===== config.mk =====
export PLATFORM = asap7
export DESIGN_NAME = instr_enc_loader
export DESIGN_NICKNAME = d
export VERILOG_FILES = /design/src/rtl/ctrl_pkg.sv /design/src/rtl/instr_pack.sv /design/src/rtl/instr_enc_loader.sv
export SDC_FILE = /design/constraint.sdc
export NUM_CORES = 1
export LEC_CHECK = 0
export BUFFER_PORTS_ARGS = -buffer_cell BUFx2_ASAP7_75t_R
export CAP_MARGIN = 20
export CORE_ASPECT_RATIO = 0.5
export CORE_MARGIN = 0.75
export CORE_UTILIZATION = 43
export CORNER = TC
export CTS_CLUSTER_DIAMETER = 8
export CTS_CLUSTER_SIZE = 30
export DETAILED_ROUTE_END_ITERATION = 6
export PLACE_DENSITY = 0.69
export REMOVE_ABC_BUFFERS = 1
export SLEW_MARGIN = 20
export SYNTH_ARGS = -nofsm -noshare
export SYNTH_HDL_FRONTEND = slang
export SYNTH_SLANG_ARGS = --single-unit

===== constraint.sdc =====
# times in ps, capacitances in fF
create_clock -name clk -period 310 [get_ports clk]
set_clock_uncertainty 10 [all_clocks]
set_input_delay 46.5 -clock clk [delete_from_list [all_inputs] [get_ports clk]]
set_output_delay 46.5 -clock clk [all_outputs]
set_load 3 [all_outputs]

===== src/rtl/ctrl_pkg.sv =====
// Shared definitions for the instruction encoder/loader: opcodes, request kinds, NOP and FSM states.
// Optional checksum output of instr_enc_loader is enabled with ENC_LOADER_CHECKSUM_EN.
package ctrl_pkg;

    localparam logic [6:0] OP_RTYPE  = 7'b0110011;
    localparam logic [6:0] OP_IALU   = 7'b0010011;
    localparam logic [6:0] OP_LOAD   = 7'b0000011;
    localparam logic [6:0] OP_STORE  = 7'b0100011;
    localparam logic [6:0] OP_BRANCH = 7'b1100011;

    localparam logic [2:0] KIND_R    = 3'd0;
    localparam logic [2:0] KIND_IALU = 3'd1;
    localparam logic [2:0] KIND_LW   = 3'd2;
    localparam logic [2:0] KIND_SW   = 3'd3;
    localparam logic [2:0] KIND_BEQ  = 3'd4;

    localparam logic [31:0] NOP_WORD = 32'h0000_0013;

    typedef enum logic [1:0] {
        StIdle,
        StLoad,
        StFlush
    } state_e;

endpackage


===== src/rtl/instr_pack.sv =====
// Combinational RV32I field packer: request kind and fields in, 32-bit word and illegal flag out.
module instr_pack
    import ctrl_pkg::*;
(
    input  logic [2:0]  kind,
    input  logic [4:0]  rd,
    input  logic [4:0]  rs1,
    input  logic [4:0]  rs2,
    input  logic [2:0]  funct3,
    input  logic [6:0]  funct7,
    input  logic [12:0] imm,
    output logic [31:0] word,
    output logic        illegal
);

    always_comb begin
        word    = NOP_WORD;
        illegal = 1'b0;
        case (kind)
            KIND_R:    word = {funct7, rs2, rs1, funct3, rd, OP_RTYPE};
            KIND_IALU: word = {imm[11:0], rs1, funct3, rd, OP_IALU};
            KIND_LW:   word = {imm[11:0], rs1, 3'b010, rd, OP_LOAD};
            KIND_SW:   word = {imm[11:5], rs2, rs1, 3'b010, imm[4:0], OP_STORE};
            KIND_BEQ: begin
                // Branch offsets are halfword aligned; an odd offset cannot be encoded.
                if (imm[0]) begin
                    illegal = 1'b1;
                end else begin
                    word = {imm[12], imm[10:5], rs2, rs1, 3'b000, imm[4:1], imm[11], OP_BRANCH};
                end
            end
            default:   illegal = 1'b1;
        endcase
    end

endmodule


===== src/rtl/instr_enc_loader.sv =====
// Loads a session of encoded RV32I words into imem at consecutive addresses.
// Define ENC_LOADER_CHECKSUM_EN to add the csum output (XOR of words written this session).
module instr_enc_loader
    import ctrl_pkg::*;
#(
    parameter int unsigned ADDR_W    = 8,
    parameter int unsigned BASE_ADDR = 0
) (
    input  logic              clk,
    input  logic              reset,
    input  logic              start,
    input  logic [ADDR_W:0]   len,
    input  logic              in_valid,
    output logic              in_ready,
    input  logic [2:0]        kind,
    input  logic [4:0]        rd,
    input  logic [4:0]        rs1,
    input  logic [4:0]        rs2,
    input  logic [2:0]        funct3,
    input  logic [6:0]        funct7,
    input  logic [12:0]       imm,
    output logic              wr_en,
    output logic [ADDR_W-1:0] wr_addr,
    output logic [31:0]       wr_data,
    output logic              busy,
    output logic              done,
    output logic              err
`ifdef ENC_LOADER_CHECKSUM_EN
    ,
    output logic [31:0]       csum
`endif
);

    localparam logic [ADDR_W-1:0] BaseAddr = BASE_ADDR[ADDR_W-1:0];
    localparam logic [ADDR_W:0]   RemOne   = (ADDR_W+1)'(1);

    state_e            state_q, state_d;
    logic [ADDR_W:0]   rem_q;
    logic [ADDR_W-1:0] cnt_q;
    logic [31:0]       word;
    logic              illegal;
    logic              accept;
    logic              start_ok;

    instr_pack u_pack (
        .kind    (kind),
        .rd      (rd),
        .rs1     (rs1),
        .rs2     (rs2),
        .funct3  (funct3),
        .funct7  (funct7),
        .imm     (imm),
        .word    (word),
        .illegal (illegal)
    );

    assign accept   = in_valid & in_ready;
    assign start_ok = (state_q == StIdle) & start;
    assign busy     = (state_q != StIdle);

    always_comb begin
        state_d  = state_q;
        in_ready = 1'b0;
        done     = 1'b0;
        case (state_q)
            StIdle: begin
                if (start) begin
                    state_d = (len == '0) ? StFlush : StLoad;
                end
            end
            StLoad: begin
                in_ready = (rem_q != '0);
                if (in_valid && in_ready && rem_q == RemOne) begin
                    state_d = StFlush;
                end
            end
            StFlush: begin
                // With len>0 this cycle carries the final write, registered on the accept edge.
                done    = 1'b1;
                state_d = StIdle;
            end
            default: state_d = StIdle;
        endcase
    end

    always_ff @(posedge clk) begin
        if (reset) begin
            state_q <= StIdle;
            rem_q   <= '0;
            cnt_q   <= '0;
            wr_en   <= 1'b0;
            wr_addr <= '0;
            wr_data <= '0;
            err     <= 1'b0;
        end else begin
            state_q <= state_d;
            wr_en   <= accept;
            if (start_ok) begin
                err   <= 1'b0;
                rem_q <= len;
                cnt_q <= BaseAddr;
            end
            if (accept) begin
                wr_data <= word;
                wr_addr <= cnt_q;
                cnt_q   <= cnt_q + 1'b1;
                rem_q   <= rem_q - RemOne;
                if (illegal) begin
                    err <= 1'b1;
                end
            end
        end
    end

`ifdef ENC_LOADER_CHECKSUM_EN
    always_ff @(posedge clk) begin
        if (reset || start_ok) begin
            csum <= '0;
        end else if (accept) begin
            csum <= csum ^ word;
        end
    end
`endif

endmodule


===== asap7_excerpts/config.mk =====
# From asap7/config.mk (excerpt)
# The design's config.mk overrides what is set with ?=.
export DONT_USE_CELLS          = *x1p*_ASAP7* *xp*_ASAP7*
export DONT_USE_CELLS          += SDF* ICG*
export PLACE_DENSITY ?= 0.60
export MIN_ROUTING_LAYER       ?= M2
export MIN_CLK_ROUTING_LAYER   ?= M4
export MAX_ROUTING_LAYER       ?= M7

===== asap7_excerpts/tech.lef =====
# From asap7/lef/asap7_tech_1x_201209.lef (excerpt)
LAYER M2
  TYPE ROUTING ;
  DIRECTION HORIZONTAL ;
  WIDTH 0.018 ;
  PITCH 0.045 0.036 ;
END M2
LAYER M3
  TYPE ROUTING ;
  DIRECTION VERTICAL ;
  PITCH 0.036 ;
  WIDTH 0.018 ;
END M3
LAYER M4
  TYPE ROUTING ;
  DIRECTION HORIZONTAL ;
  PITCH 0.048 ;
  WIDTH 0.024 ;
END M4
LAYER M5
  TYPE ROUTING ;
  DIRECTION VERTICAL ;
  PITCH 0.048 ;
  WIDTH 0.024 ;
END M5
LAYER M6
  TYPE ROUTING ;
  DIRECTION HORIZONTAL ;
  PITCH 0.064 ;
  WIDTH 0.032 ;
END M6
LAYER M7
  TYPE ROUTING ;
  DIRECTION VERTICAL ;
  PITCH 0.064 ;
  WIDTH 0.032 ;
  TYPE ROUTING ;
  DIRECTION VERTICAL ;
END M7
# From asap7/lef/asap7sc7p5t_28_R_1x_220121a.lef (excerpt)
SITE asap7sc7p5t
  CLASS CORE ;
  SIZE 0.054 BY 0.270 ;
END asap7sc7p5t

===== asap7_excerpts/setRC.tcl =====
# From asap7/setRC.tcl (excerpt)
# kohm/um and fF/um, for estimates until the routed wires are extracted.
set_layer_rc -layer M2 -resistance 4.62311E-02 -capacitance 1.84542E-01
set_layer_rc -layer M3 -resistance 3.63251E-02 -capacitance 1.53955E-01
set_layer_rc -layer M4 -resistance 2.03083E-02 -capacitance 1.89434E-01
set_layer_rc -layer M5 -resistance 1.93005E-02 -capacitance 1.71593E-01
set_layer_rc -layer M6 -resistance 1.18619E-02 -capacitance 1.76146E-01
set_layer_rc -layer M7 -resistance 1.25311E-02 -capacitance 1.47030E-01
set_wire_rc -signal -resistance 3.23151E-02 -capacitance 1.73323E-01
set_wire_rc -clock -resistance 5.13971E-02 -capacitance 1.44549E-01

===== asap7_excerpts/cells.lib =====
/* An excerpt, not the whole library; the values are those that the flow read. It holds, for a
   selection of cell families, the type with the most instances after synthesis of the first run. It
   also covers part of the worst setup path after layout of the first run. Some of that path's arcs
   have their delay table, in full. Further tables are examples, with their first few index points
   only. Units and nominal conditions, the same in each file, are given once. Other cells,
   attributes and tables are omitted. */
/* asap7/lib/NLDM/asap7sc7p5t_AO_RVT_TT_nldm_211120.lib.gz */
library (asap7sc7p5t_AO_RVT_TT_nldm_211120) {
  delay_model : table_lookup;
  capacitive_load_unit (1,ff);
  leakage_power_unit : "1pW";
  time_unit : "1ps";
  voltage_unit : "1V";
  nom_temperature : 25;
  nom_voltage : 0.7;
  operating_conditions (PVT_0P7V_25C) {
    process : 1;
    temperature : 25;
    voltage : 0.7;
  }
  power_lut_template (power_template_7x7_x1) {
    variable_1 : input_transition_time;
    variable_2 : total_output_net_capacitance;
  }
  cell (AO32x1_ASAP7_75t_R) {
    area : 0.11664;
    leakage_power () {
      value : 118.948;
    }
    pin (Y) {
      direction : output;
      function : "(A1 * A2 * A3) + (B1 * B2)";
      internal_power () {
        related_pin : "B2";
        when : "(!A1 * !A2 * !A3 * B1)";
        rise_power (power_template_7x7_x1) {
          index_1 ("5, 10");
          index_2 ("0.72, 1.44");
          values ( \
            "0.102733, 0.106459", \
            "0.100209, 0.103892" \
          );
        }
      }
    }
    pin (A1) {
      direction : input;
      capacitance : 0.502399;
    }
    pin (A2) {
      direction : input;
      capacitance : 0.416872;
    }
    pin (A3) {
      direction : input;
      capacitance : 0.465327;
    }
    pin (B1) {
      direction : input;
      capacitance : 0.443051;
    }
    pin (B2) {
      direction : input;
      capacitance : 0.401133;
    }
  }
}
/* asap7/lib/NLDM/asap7sc7p5t_INVBUF_RVT_TT_nldm_220122.lib.gz */
library (asap7sc7p5t_INVBUF_RVT_TT_nldm_211120) {
  lu_table_template (delay_template_7x7_x1) {
    variable_1 : input_net_transition;
    variable_2 : total_output_net_capacitance;
  }
  cell (BUFx2_ASAP7_75t_R) {
    area : 0.0729;
    pin (Y) {
      direction : output;
      function : "A";
      timing () {
        related_pin : "A";
        timing_sense : positive_unate;
        timing_type : combinational;
        cell_rise (delay_template_7x7_x1) {
          index_1 ("5, 10, 20, 40, 80, 160, 320");
          index_2 ("1.44, 2.88, 5.76, 11.52, 23.04, 46.08, 92.16");
          values ( \
            "17.1391, 20.4947, 26.5415, 38.1179, 60.9729, 106.576, 197.685", \
            "18.9382, 22.2233, 28.3809, 39.8884, 62.7182, 108.327, 199.436", \
            "22.2077, 25.515, 31.5351, 43.0399, 65.9169, 111.526, 202.637", \
            "27.6291, 31.04, 37.1229, 48.6769, 71.4952, 117.088, 208.215", \
            "34.9755, 38.488, 44.615, 56.2311, 79.1033, 124.755, 215.846", \
            "44.65, 48.4698, 54.6971, 66.3408, 89.2373, 135.164, 226.117", \
            "56.8816, 61.3067, 67.9985, 79.7046, 102.412, 148.057, 239.265" \
          );
        }
      }
    }
    pin (A) {
      direction : input;
      capacitance : 0.534279;
    }
  }
  cell (INVx1_ASAP7_75t_R) {
    area : 0.04374;
    leakage_power () {
      value : 51.1588;
    }
    pin (Y) {
      direction : output;
      function : "!A";
    }
    pin (A) {
      direction : input;
      capacitance : 0.619928;
    }
  }
}
/* asap7/lib/NLDM/asap7sc7p5t_OA_RVT_TT_nldm_211120.lib.gz */
library (asap7sc7p5t_OA_RVT_TT_nldm_211120) {
  cell (OA211x2_ASAP7_75t_R) {
    area : 0.11664;
    leakage_power () {
      value : 158.446;
    }
    pin (Y) {
      direction : output;
      function : "(A1 * B * C) + (A2 * B * C)";
    }
    pin (A1) {
      direction : input;
      capacitance : 0.488092;
    }
    pin (A2) {
      direction : input;
      capacitance : 0.516908;
    }
    pin (B) {
      direction : input;
      capacitance : 0.393812;
    }
    pin (C) {
      direction : input;
      capacitance : 0.404454;
    }
  }
}
/* asap7/lib/NLDM/asap7sc7p5t_SEQ_RVT_TT_nldm_220123.lib */
library (asap7sc7p5t_SEQ_RVT_TT_nldm_220123) {
  power_lut_template (passive_power_template_7x1) {
    variable_1 : input_transition_time;
  }
  cell (DFFHQNx1_ASAP7_75t_R) {
    area : 0.2916;
    leakage_power () {
      value : 229.737;
    }
    pin (QN) {
      direction : output;
      function : "IQN";
    }
    pin (CLK) {
      direction : input;
      capacitance : 0.474736;
      internal_power () {
        when : "(!D * !QN)";
        fall_power (passive_power_template_7x1) {
          index_1 ("5, 10, 20");
          values ( \
            "0.573837, 0.570405, 0.564506" \
          );
        }
      }
    }
    pin (D) {
      direction : input;
      capacitance : 0.558822;
    }
    ff (IQN,IQNN) {
      clocked_on : "CLK";
      next_state : "!D";
    }
  }
}
/* asap7/lib/NLDM/asap7sc7p5t_SIMPLE_RVT_TT_nldm_211120.lib.gz */
library (asap7sc7p5t_SIMPLE_RVT_TT_nldm_211120) {
  lu_table_template (delay_template_7x7_x1) {
    variable_1 : input_net_transition;
    variable_2 : total_output_net_capacitance;
  }
  cell (AND3x1_ASAP7_75t_R) {
    area : 0.08748;
    pin (Y) {
      direction : output;
      function : "(A * B * C)";
      timing () {
        related_pin : "C";
        timing_sense : positive_unate;
        timing_type : combinational;
        cell_rise (delay_template_7x7_x1) {
          index_1 ("5, 10, 20, 40, 80, 160, 320");
          index_2 ("0.72, 1.44, 2.88, 5.76, 11.52, 23.04, 46.08");
          values ( \
            "23.3016, 27.0503, 33.5195, 45.324, 68.1895, 113.614, 204.341", \
            "24.2844, 28.0267, 34.4878, 46.3021, 69.1707, 114.61, 205.326", \
            "26.0358, 29.7683, 36.2138, 48.0218, 70.8849, 116.319, 207.043", \
            "28.9377, 32.7618, 39.3041, 51.1692, 74.0579, 119.489, 210.214", \
            "33.3822, 37.2865, 43.9505, 56.0574, 79.0223, 124.483, 215.224", \
            "39.6781, 43.7865, 50.6245, 62.7533, 85.8418, 131.498, 222.377", \
            "48.1156, 52.6303, 59.9047, 72.4038, 95.6326, 141.312, 232.267" \
          );
        }
      }
    }
    pin (A) {
      direction : input;
      capacitance : 0.589755;
    }
    pin (B) {
      direction : input;
      capacitance : 0.553015;
    }
    pin (C) {
      direction : input;
      capacitance : 0.55229;
    }
  }
  cell (NAND2x2_ASAP7_75t_R) {
    area : 0.1458;
    pin (Y) {
      direction : output;
      function : "(!A) + (!B)";
      timing () {
        related_pin : "A";
        timing_sense : negative_unate;
        timing_type : combinational;
        cell_rise (delay_template_7x7_x1) {
          index_1 ("5, 10, 20, 40, 80, 160, 320");
          index_2 ("1.44, 2.88, 5.76, 11.52, 23.04, 46.08, 92.16");
          values ( \
            "10.308, 13.3441, 19.0595, 30.568, 53.4593, 99.1586, 190.513", \
            "12.0015, 14.9962, 20.89, 32.3737, 55.2773, 100.898, 192.259", \
            "15.6461, 18.69, 24.5359, 36.0475, 58.9927, 104.532, 195.885", \
            "21.1904, 25.2834, 32.0861, 43.7188, 66.3631, 112.205, 203.298", \
            "28.903, 34.6813, 43.8463, 58.3173, 81.7271, 126.992, 217.873", \
            "40.2223, 47.9293, 60.3941, 80.5302, 110.895, 157.637, 248.58", \
            "56.9282, 67.1518, 84.3181, 111.403, 153.341, 214.891, 310.729" \
          );
        }
      }
    }
    pin (A) {
      direction : input;
      capacitance : 1.92205;
    }
    pin (B) {
      direction : input;
      capacitance : 2.03952;
    }
  }
  cell (OR3x1_ASAP7_75t_R) {
    area : 0.08748;
    leakage_power () {
      value : 98.7865;
    }
    pin (Y) {
      direction : output;
      function : "(A) + (B) + (C)";
    }
    pin (A) {
      direction : input;
      capacitance : 0.591509;
    }
    pin (B) {
      direction : input;
      capacitance : 0.553062;
    }
    pin (C) {
      direction : input;
      capacitance : 0.553348;
    }
  }
}

Word level (Yosys, flattened, before mapping):

Index checks and enable logic that the tools add are counted.
W data, S select, Z words.

* bits in registers: 61
* input port bits: 54
* output and inout port bits: 45
* word-level logic and storage cells: 47

* add/sub/neg operators: 2
* equal/unequal tests: 9
* muxes and demuxes: 17
* bitwise logic cells: 2
* reduce and logical (&&, ||, !) cells: 10

Operator list (count)
* $pmux W32 S5: 1
* $mux W32: 1
* $mux W9: 2
* $mux W8: 2
* $eq A9 B1 Y1 const B: 1
* $logic_not A9 Y1: 1
* $reduce_bool A9 Y1: 1
* $sub A9 B1 Y9 const B: 1
* $add A8 B1 Y8 const B: 1
* $eq A3 B2 Y1 const B: 2
* $mux W1: 6
* $mux W2: 3
* $ne A2 B2 Y1 const B: 2
* $pmux W2 S2: 1
* $reduce_bool A2 Y1: 2
* $reduce_or A4 Y1: 1
* $eq A3 B1 Y1 const B: 1
* $eq A3 B3 Y1 const B: 1
* $logic_not A3 Y1: 1
* $and A1 B1 Y1: 2
* $eq A2 B1 Y1 const B: 1
* $eq A2 B2 Y1 const B: 1
* $logic_and A1 B1 Y1: 2
* $logic_not A2 Y1: 1
* other kinds (2): 2

Logic depth before layout (Yosys ltp):

Gate-level depths: netlist of the first run.

* word-level depth: 5
* depth in mapped cells: 7
* depth with buffers taken out: 5

Hierarchy:

A second synthesis of the first run with hierarchy kept.

* cell total of the unflattened synthesis: 442
* area, all modules: 54.048 µm²

By module, submodules not included
* instr_enc_loader: instances 1, cells each 339, area each 43.550 µm², seq. area each 17.788 µm²
* instr_pack: instances 1, cells each 103, area each 10.498 µm², seq. area each 0.000 µm²

Worst setup path before layout of the first run:

OpenSTA, ideal clock, no wires.

* kind: flip-flop to flip-flop
* start: reg rem_q[1]
* end: reg rem_q[2]
* library setup time: 17.8 ps
* data arrival time: 244.0 ps
* data required time: 282.2 ps
* path slack: 38.2 ps
* stages on the path, launching flop included: 8
* buffers on the path: 2
* clock period less this slack: 271.8 ps
* cell sequence: DFFHQNx1 AND4x1 BUFx6f NAND2x2 BUFx6f AND5x1 AO221x1 OA21x2

* cells in the longest elaborated chain, start to end: 4
* elaborated cells between the ends (all ways): 6
* those cells by class: 1 x add/sub; 2 x mux; 1 x bitwise; 2 x reduce/logical

RTL lines
* from (decl): line instr_enc_loader.sv:38 `logic [ADDR_W:0] rem_q;`
* from (signal assigned): line instr_enc_loader.sv:100 `rem_q <= len;`
* from (signal assigned): line instr_enc_loader.sv:107 `rem_q <= rem_q - RemOne;`
* parallel branches: the longest is 4 deep, another holds $sub A9 B1 Y9

Parallel ways; which one is timed is not known.
A chain may end at the register's enable or synchronous reset.

Worst setup path in the final report of the first run:

* start: reg rem_q[8]
* end: out in_ready

* cells in the longest elaborated chain, start to end: 2

RTL lines
* $reduce_bool A9 Y1: line instr_enc_loader.sv:72 `in_ready = (rem_q != '0);`
* $mux W1: line instr_enc_loader.sv:65 `case (state_q)`
* to (decl): line instr_enc_loader.sv:14 `output logic in_ready,`

No other way between the ends.

The excerpt's cells in the synthesized netlist of the first run:

Instances and area
* INVx1: count 61, area 2.668 µm²
* DFFHQNx1: count 58, area 16.913 µm²
* AO32x1: count 23, area 2.683 µm²
* OR3x1: count 18, area 1.575 µm²
* OA211x2: count 17, area 1.983 µm²
* BUFx2: count 11, area 0.802 µm²
* AND3x1: count 10, area 0.875 µm²
* NAND2x2: count 2, area 0.292 µm²
* types not in the excerpt (27): count 125, area 13.866 µm²
* total: count 325, area 41.655 µm²

Worst setup path after layout of the first run, arc by arc:

Extracted parasitics: loads include the wires, and delays are computed at the effective capacitance, not at the whole load.

* kind: flip-flop to output port
* launch clock arrival: 60.3 ps

Arcs
* DFFHQNx1: arc CLK->QN, edges rise->fall, input wire delay 0.0 ps, input transition 19.7 ps, load 2.76 fF, cell delay 63.0 ps
* AND5x2: arc E->Y, edges fall->fall, input wire delay 0.3 ps, input transition 34.6 ps, load 4.92 fF, cell delay 45.1 ps
* NAND2x2: arc A->Y, edges fall->rise, input wire delay 0.8 ps, input transition 23.6 ps, load 3.16 fF, cell delay 20.4 ps
* AND3x1: arc C->Y, edges rise->rise, input wire delay 0.3 ps, input transition 23.0 ps, load 0.72 fF, cell delay 26.5 ps
* BUFx2: arc A->Y, edges rise->rise, input wire delay 0.1 ps, input transition 13.6 ps, load 3.25 fF, cell delay 24.0 ps

* data arrival time: 241.2 ps
* data required time: 253.5 ps
* path slack: 12.3 ps

==> results of run 1 <==
## synth_stat cells (all sizes together)
cell type / count
INV: 62
DFFHQN: 58
AO32: 23
BUF: 22
AO21: 21
OR3: 19
OA211: 17
AND3: 11
AOI21: 11
OA21: 11
AO22: 10
NAND2: 10
AO221: 9
NOR2: 7
OR4: 6
AND2: 5
AND4: 5
OAI21: 4
OR2: 4
AOI211: 3
AND5: 2
AOI22: 2
NAND3: 1
TIELO: 1
XNOR2: 1
## cell families after synthesis
kind of cell | synth area share (%)
XOR/XNOR | 0.385
buffers and inverters | 11.3
other | 0.105
AND/OR/NAND/NOR | 16.8
AO/OA/AOI/OAI | 30.8
flip-flops | 40.6
## where the power goes
group          switching [uW]  leakage [uW]  internal [uW]
clock                    77.9       0.00164           72.5
combinational            79.8        0.0322           70.4
sequential               7.82        0.0128            243
## flip-flops by register name (all words and copies together), names as in the netlist
name / count
wr_data: 29
err: 1
cnt_q: 8
wr_addr: 8
state_q: 2
rem_q: 9
wr_en: 1
## metrics by stage
step                total power (uW)  instance area, sq um
finish                           552                  51.7
global route                     568                  51.7
CTS                              548                  51.2
detailed placement               402                  49.2
global placement                 401                  49.2
floorplan                        356                  39.7
## worst register-to-register path: stages (launching register included)
cell and delay, ps:
DFFHQNx1 64, AND5x2 54, NAND2x2 16, BUFx3 22, BUFx3 23, AND2x4 33, AO21x1 30, OA211x2 34
## layer usage
metal	vias up	routed length [um]
M6	0	0
M3	230	443
M2	1838	360
M7	-	0
M1	1376	-
M5	0	51
M4	69	90
## final timing paths
| path | from | endpoint | slack [ps] | cells past startpoint |
|---|---|---|---|---|
| min | len[5] | rem_q[5]$_SDFFE_PP0P_ | 2 | 3 |
| max reg2reg | rem_q[8]$_SDFFE_PP0P_ | cnt_q[6]$_SDFFE_PP0P_ | 19 | 7 |
| min reg2reg | wr_addr[1]$_SDFFE_PP0P_ | wr_addr[1]$_SDFFE_PP0P_ | 51 | 1 |
| max | rem_q[8]$_SDFFE_PP0P_ | in_ready | 12 | 4 |
## layout make-up
cell class	count	area (sq um)
Fill cell	511	42.0
Multi-Input combinational cell	182	20.0
Sequential cell	58	16.9
Timing Repair Buffer	120	9.04
Inverter	62	2.73
Tap cell	50	1.46
Clock buffer	13	1.30
Clock inverter	2	0.146
Tie cell	2	0.0875
## what timing repair did
item,4_1_cts,5_1_grt
setup buffers,0,5
hold buffers,8,0
gates resized for setup,0,1
setup endpoints to repair,0,1
endpoints found under the hold margin,8,0
==> impl_metrics.ini, run 1 <==
[synth]
synthesis.instances = 325
synth-seq-cells = 58
synth_warnings = 1
yosysSeqAreaShare_pct = 40.6
yosys.area.top_type_share_pct = 40.6
syn_avg_cell_area_sq_um = 0.128
synthTopCellsByArea = DFFHQNx1, AO32x1, INVx1
ys_types = 35
syn-cell-area_sq_um = 41.7
yosysTopAreaCell = DFFHQNx1

[detailed_routing]
first_iter_violations = 131
drc_errors = 0
firstDrtPassIters = 4
vias_per_cell = 7.18
wire_per_inst_um = 1.93
detail-route-antenna-nets = 0
wirelength_um = 945
via_count = 3513

[cells_and_area]
final_cell_mix = BUFx2, INVx1, DFFHQNx1
fin_nets = 489
areaGrowthSynthToFinish_pct = 24.1
final-instance-count-excl-fill = 489
n_antenna_cell = 0
final_util_pct = 55.2
mostFrequentLayoutCell = BUFx2
layout-drive-gt1-share_pct = 41.2

[timing]
worst_slew_pin_slew_ps = 120
final.setup.worst_slack_ps = 12.3
hold-worst-slack_ps = 1.94
rsz0062_at_grt = false
final-setup-viol-count = 0
min_period_over_period_pct = 96.0
slew-limit-headroom_pct = 62.6
finalHoldViolations = 0
slew_viol_final = 0
post-route-min-period_ps = 298
setup-tns-final_ps = 0
fmax_mhz = 3360

[die]
row_count = 25
start_util_pct = 44.5
die_w_um = 15.4
fp.coreArea_sq_um = 93.7
die_area_sq_um = 130
io_pins = 99
die_h_um = 8.46

[global_routing]
busiest_layer = M3
grt_usage_pct = 9.03
use_m3_pct = 18.3
use_m4_pct = 3.95
grt_start_max_net_pins = 22
grt_pass1_wl_um = 1500
grt_overflow = 0
grt_util_m2_pct = 18.3
grt_pass1_vias = 3473

[placed_design]
pre_cts_ws_ps = 27.3
portBuffers = 96
place_congestion = 0.554
dpl.cell_count = 461
hpwl_um = 701

[worst_setup_path]
crit_family = simple AND/OR/NAND/NOR gates
required_ps = 254
path_class = reg -> out
cp_slowest_stage_delay_ps = 63
path_cells = AND5x2 -> NAND2x2 -> AND3x1 -> BUFx2
cp_num_buf_inv = 1
path_max_fanout = 5
critPathArrivalTime_ps = 241
end_kind = output pin
critPathSlowestCell = DFFHQNx1
cp-start-kind = register

[clock_network]
cts_tree = built
clkTransAtPathRegs_ps = 20
cts_root_buf = BUFx4
numCtsBuffers = 9
cts_buffer_depth = 2
clk_latency_ps = 60
h-tree-depth = 3
cts_sinks = 58

[min_path]
hp-class = in -> reg

[outcome]
status = finished clean

[job]
cap_violations = 0

[power_and_ir_drop]
power_leakage_uw = 0.0467
powerDensity_mw_per_mm2 = 10700
peakVddDrop_mv = 2.69
No activity file was read; power rests on OpenSTA's default activity.
==> run 2, diff against run 1 <==
clock period = 340 ps   (was 310 ps; I/O delays follow)
==> impl_metrics.ini, run 2 (synthesis results as in run 1) <==
[global_routing]
grt_usage_pct = 8.65
grt_start_max_net_pins = 22
grt_pass1_wl_um = 1440
grt_pass1_vias = 3258
grt_overflow = 0

[power_and_ir_drop]
powerDensity_mw_per_mm2 = 10300
power_leakage_uw = 0.0459
total_power_uw = 528
peakVddDrop_mv = 2.60

[worst_setup_path]
path_max_fanout = 9
critPathArrivalTime_ps = 264
required_ps = 279
timing.rr.end = cnt_q[6]$_SDFFE_PP0P_
cp-start-kind = register
end_kind = output pin
path_cells = AND4x2 -> NAND2x2 -> AND3x1 -> BUFx2
cp_slowest_stage_delay_ps = 74
critPathSlowestCell = DFFHQNx1
reg2reg_depth = 6
r2r-start = rem_q[1]$_SDFFE_PP0P_
path_class = reg -> out
r2r_setup_slack_ps = 43

[cells_and_area]
reg_top3 = wr_data: 29 flops, rem_q: 9 flops
final_util_pct = 54.8
mostFrequentLayoutCell = BUFx2
layout-drive-gt1-share_pct = 40.1
final-instance-count-excl-fill = 481
fin_nets = 480
largest_reg_flops = 29
final_cell_mix = BUFx2, INVx1, DFFHQNx1
areaGrowthSynthToFinish_pct = 23.1
largest_register = wr_data
n_antenna_cell = 0

[die]
die_h_um = 8.46
row_count = 25
fp.coreArea_sq_um = 93.7
start_util_pct = 44.5
io_pins = 99
die_w_um = 15.4
die_area_sq_um = 130

[clock_network]
h-tree-depth = 3
cts_sinks = 58
cts_root_buf = BUFx4
clkTransAtPathRegs_ps = 21
cts_buffer_depth = 2
numCtsBuffers = 9
cts_tree = built
clk_latency_ps = 61

[min_path]
hp-class = in -> reg
hold_depth = 3
min_from = len[5]
whs_endpoint = rem_q[5]$_SDFFE_PP0P_

[detailed_routing]
wl_m3_um = 407
wl_m4_um = 87
firstDrtPassIters = 4
drc_errors = 0
wirelength_um = 901
wl_m2_um = 357
detail-route-antenna-nets = 0
wire_per_inst_um = 1.87
vias_per_cell = 7.20
via_count = 3463
first_iter_violations = 94
top_layer = M5

[timing]
finalHoldViolations = 0
rsz0062_at_grt = false
final.setup.worst_slack_ps = 15.0
post-route-min-period_ps = 325
worst_slew_pin_slew_ps = 84.7
fmax_mhz = 3080
slew_viol_final = 0
slew-limit-headroom_pct = 73.5
min_period_over_period_pct = 95.6
setup-tns-final_ps = 0
final-setup-viol-count = 0

[placed_design]
dpl.cell_count = 457
pre_cts_ws_ps = 38.3
place_congestion = 0.548
portBuffers = 96
hpwl_um = 693

[job]
cap_violations = 0

[outcome]
status = finished clean
run 2: cell count changes in the layout (fill, tap and decap cells not counted), sizes merged:
cell  before  now
BUF      133  125
run 2: power breakdown:
group	switching, uW	internal (uW)	leakage, uW
combinational	68.8	57.8	0.0307
clock	75.5	95.2	0.00240
sequential	8.54	222	0.0128
total	153	375	0.0459
run 2: area by class of cell:
class | count | area [sq um]
clock buffer | 14 | 1.72
clock inverter | 2 | 0.175
fill | 485 | 42.4
inverter | 62 | 2.73
multi-input combinational | 182 | 20.0
sequential | 58 | 16.9
tap | 50 | 1.46
tie | 2 | 0.0875
timing repair buffer | 111 | 8.19
run 2: how the worst max path moves through the flow:
| stage | slack, ps | depth (start not counted) | startpoint | to |
|---|---|---|---|---|
| 2_1_floorplan | 39 | 5 | rem_q[1]$_SDFFE_PP0P_ | wr_data[12]$_SDFFE_PP0P_ |
| 3_3_place_gp | 42 | 5 | rem_q[1]$_SDFFE_PP0P_ | rem_q[0]$_SDFFE_PP0P_ |
| 3_5_place_dp | 38 | 5 | rem_q[1]$_SDFFE_PP0P_ | rem_q[0]$_SDFFE_PP0P_ |
| 4_1_cts | 2 | 4 | rem_q[1]$_SDFFE_PP0P_ | in_ready |
| 5_1_grt | 4 | 4 | rem_q[1]$_SDFFE_PP0P_ | in_ready |
| 6_report | 15 | 4 | rem_q[1]$_SDFFE_PP0P_ | in_ready |
run 2: routing by layer:
metal	vias up	global-route usage (%)
M6	0	0
M4	74	4.04
M5	0	3.74
M2	1788	18.2
M3	242	16.3
M7	-	0
M1	1359	-
run 2: through the flow:
stage | cell area [sq um] | hold slack (ps)
final | 51.3 | 3.24
after global routing | 51.3 | 2.07
after CTS | 50.7 | 0.593
after detailed placement | 48.8 | 49.4
after global placement | 48.8 | 49.5
after floorplan | 39.7 | 35.7
run 2: timing repair:
action | CTS | global route
hold buffers | 0 | 8
endpoints found under the setup margin | 0 | 1
endpoints found under the hold margin | 0 | 8
resized for setup | 0 | 1
setup buffers | 0 | 0
run 2: critical path: cells and delay by family, from the launching register on:
family | cells | cell delay, ps
AND/OR/NAND/NOR | 3 | 104
buffers and inverters | 1 | 23
flip-flops | 1 | 74
==> run 3, diff against run 2 <==
--- a/config.mk
+++ b/config.mk
@@ -9,5 +9,7 @@
 export CAP_MARGIN = 20
+export CELL_PAD_IN_SITES_DETAIL_PLACEMENT = 1
+export CELL_PAD_IN_SITES_GLOBAL_PLACEMENT = 1
 export CORE_ASPECT_RATIO = 0.5
-export CORE_MARGIN = 0.75
-export CORE_UTILIZATION = 43
+export CORE_MARGIN = 1
+export CORE_UTILIZATION = 40
 export CORNER = TC
@@ -16,3 +18,3 @@
 export DETAILED_ROUTE_END_ITERATION = 6
-export PLACE_DENSITY = 0.69
+export PLACE_DENSITY_LB_ADDON = 0.1
 export REMOVE_ABC_BUFFERS = 1
==> constraint.sdc (replaced) <==
# times in ps, capacitances in fF
create_clock -name clk -period 340 [get_ports clk]
set_clock_uncertainty 10 [all_clocks]
set_input_delay 0 -clock clk [delete_from_list [all_inputs] [get_ports clk]]
set_output_delay 0 -clock clk [all_outputs]
set_load 3 [all_outputs]
==> impl_metrics.ini, run 3 (synthesis results as in run 1) <==
[die]
die_area_sq_um = 151
io_pins = 99
die_w_um = 16.4
die_h_um = 9.22
start_util_pct = 41.3
fp.coreArea_sq_um = 101
row_count = 26

[cells_and_area]
multiInputGateArea_sq_um = 20.0
largest_register = wr_data
layout-drive-gt1-share_pct = 50.9
reg_top3 = wr_data: 29 flops, rem_q: 9 flops
fillCellCount = 786
final-instance-count-excl-fill = 580
mostFrequentLayoutCell = BUFx2
areaGrowthSynthToFinish_pct = 39.9
n_antenna_cell = 0
ff_latch_area_sq_um = 16.9
final_cell_mix = BUFx2, INVx1, DFFHQNx1
largest_reg_flops = 29
fin_nets = 579

[outcome]
status = finished clean

[worst_setup_path]
end_kind = register
path_max_fanout = 18
critPathArrivalTime_ps = 359
path_class = reg -> reg
required_ps = 379
reg2reg_depth = 6
cp-start-kind = register

[timing]
slew-limit-headroom_pct = 47.6
final-setup-viol-count = 0
finalHoldViolations = 0
fmax_mhz = 3120
rsz0062_at_grt = false
slew_viol_final = 0
post-route-min-period_ps = 320
min_period_over_period_pct = 94.1
worst_slew_pin_slew_ps = 168
setup-tns-final_ps = 0

[clock_network]
cts_sinks = 58
cts_buffer_depth = 2
clk_latency_ps = 61
cts_resized = 0
clkTransAtPathRegs_ps = 21
h-tree-depth = 3
cts_root_buf = BUFx4
numCtsBuffers = 9
cts_tree = built

[power_and_ir_drop]
p_clk_share_pct = 29.3
peakVddDrop_mv = 2.61
p_int_uw = 378
powerDensity_mw_per_mm2 = 9230
p_sw_share_pct = 29.7
p_sw_uw = 160
pwr-share-seq_pct = 42.9
combPwrFrac_pct = 27.8
power_leakage_uw = 0.0537

[placed_design]
place_congestion = 0.561
dpl.cell_count = 457
hpwl_um = 779
portBuffers = 96

[min_path]
hold_depth = 5
hp-class = in -> reg

[detailed_routing]
detail-route-antenna-nets = 0
first_iter_violations = 101
via_count = 4018
firstDrtPassIters = 4
drc_errors = 0
vias_per_cell = 6.93
wirelength_um = 1260
wire_per_inst_um = 2.17

[global_routing]
grt_overflow = 0
grt_pass1_vias = 4029
grt_pass1_wl_um = 1940
grt_start_max_net_pins = 28
grt_usage_pct = 10.0

[job]
cap_violations = 0
-- run 3: layer usage --
| metal | global-route usage [%] | routed length, um | share of wire (%) |
|---|---|---|---|
| M5 | 3.24 | 57 | 4.5 |
| M3 | 20.1 | 607 | 48 |
| M4 | 5.21 | 136 | 11 |
| M7 | 0 | 0 | 0 |
| M6 | 0 | 0 | 0 |
| M2 | 20.3 | 459 | 36 |
-- run 3: what timing repair did --
| item | CTS | global route |
|---|---|---|
| setup endpoints to repair | 0 | 0 |
| hold buffers | 101 | 8 |
| setup buffers | 0 | 0 |
| hold endpoints to repair | 46 | 6 |
-- run 3: final cells by class --
cell class	count	share of cell area (%)
clock buffers	13	2.68
well taps	52	2.60
clock inverters	1	0.125
inverters	62	4.68
flip-flops and latches	58	29.0
repair buffers	210	26.4
tie cells	2	0.150
multi-input cells	182	34.3
-- run 3: final timing paths --
check	start	slack (ps)	endpoint
max reg2reg	rem_q[4]$_SDFFE_PP0P_	20	wr_data[16]$_SDFFE_PP0P_
min	rs1[2]	2	wr_data[17]$_SDFFE_PP0P_
min reg2reg	wr_addr[1]$_SDFFE_PP0P_	51	wr_addr[1]$_SDFFE_PP0P_
max	rem_q[4]$_SDFFE_PP0P_	20	wr_data[16]$_SDFFE_PP0P_
-- run 3: stage by stage --
stage	total power, uW	utilization (%)	cell area (sq um)	hold WS (ps)	setup WS (ps)
detailed placement	364	48.3	48.7	17.5	40.0
finish	538	57.8	58.3	1.91	20.0
global route	551	57.8	58.3	0.543	10.4
global placement	362	48.3	48.7	17.1	47.3
floorplan	325	-	39.7	-15.3	39.3
CTS	534	57.2	57.7	-12.9	27.3
-- run 3: worst max-delay path, cell delays in order (launching register included) --
cell and delay [ps]:
DFFHQNx1 75, AND5x2 51, NAND2x2 30, NAND2x2 42, AND2x4 40, AO32x1 32
BUFx2 20
-- run 3: power groups by stage --
stage	registers (uW)	logic (uW)	clock network, uW
2_1_floorplan	238	86.5	0
3_3_place_gp	238	124	0
3_5_place_dp	239	126	0
4_1_cts	231	146	158
5_1_grt	231	156	164
6_report	231	150	157
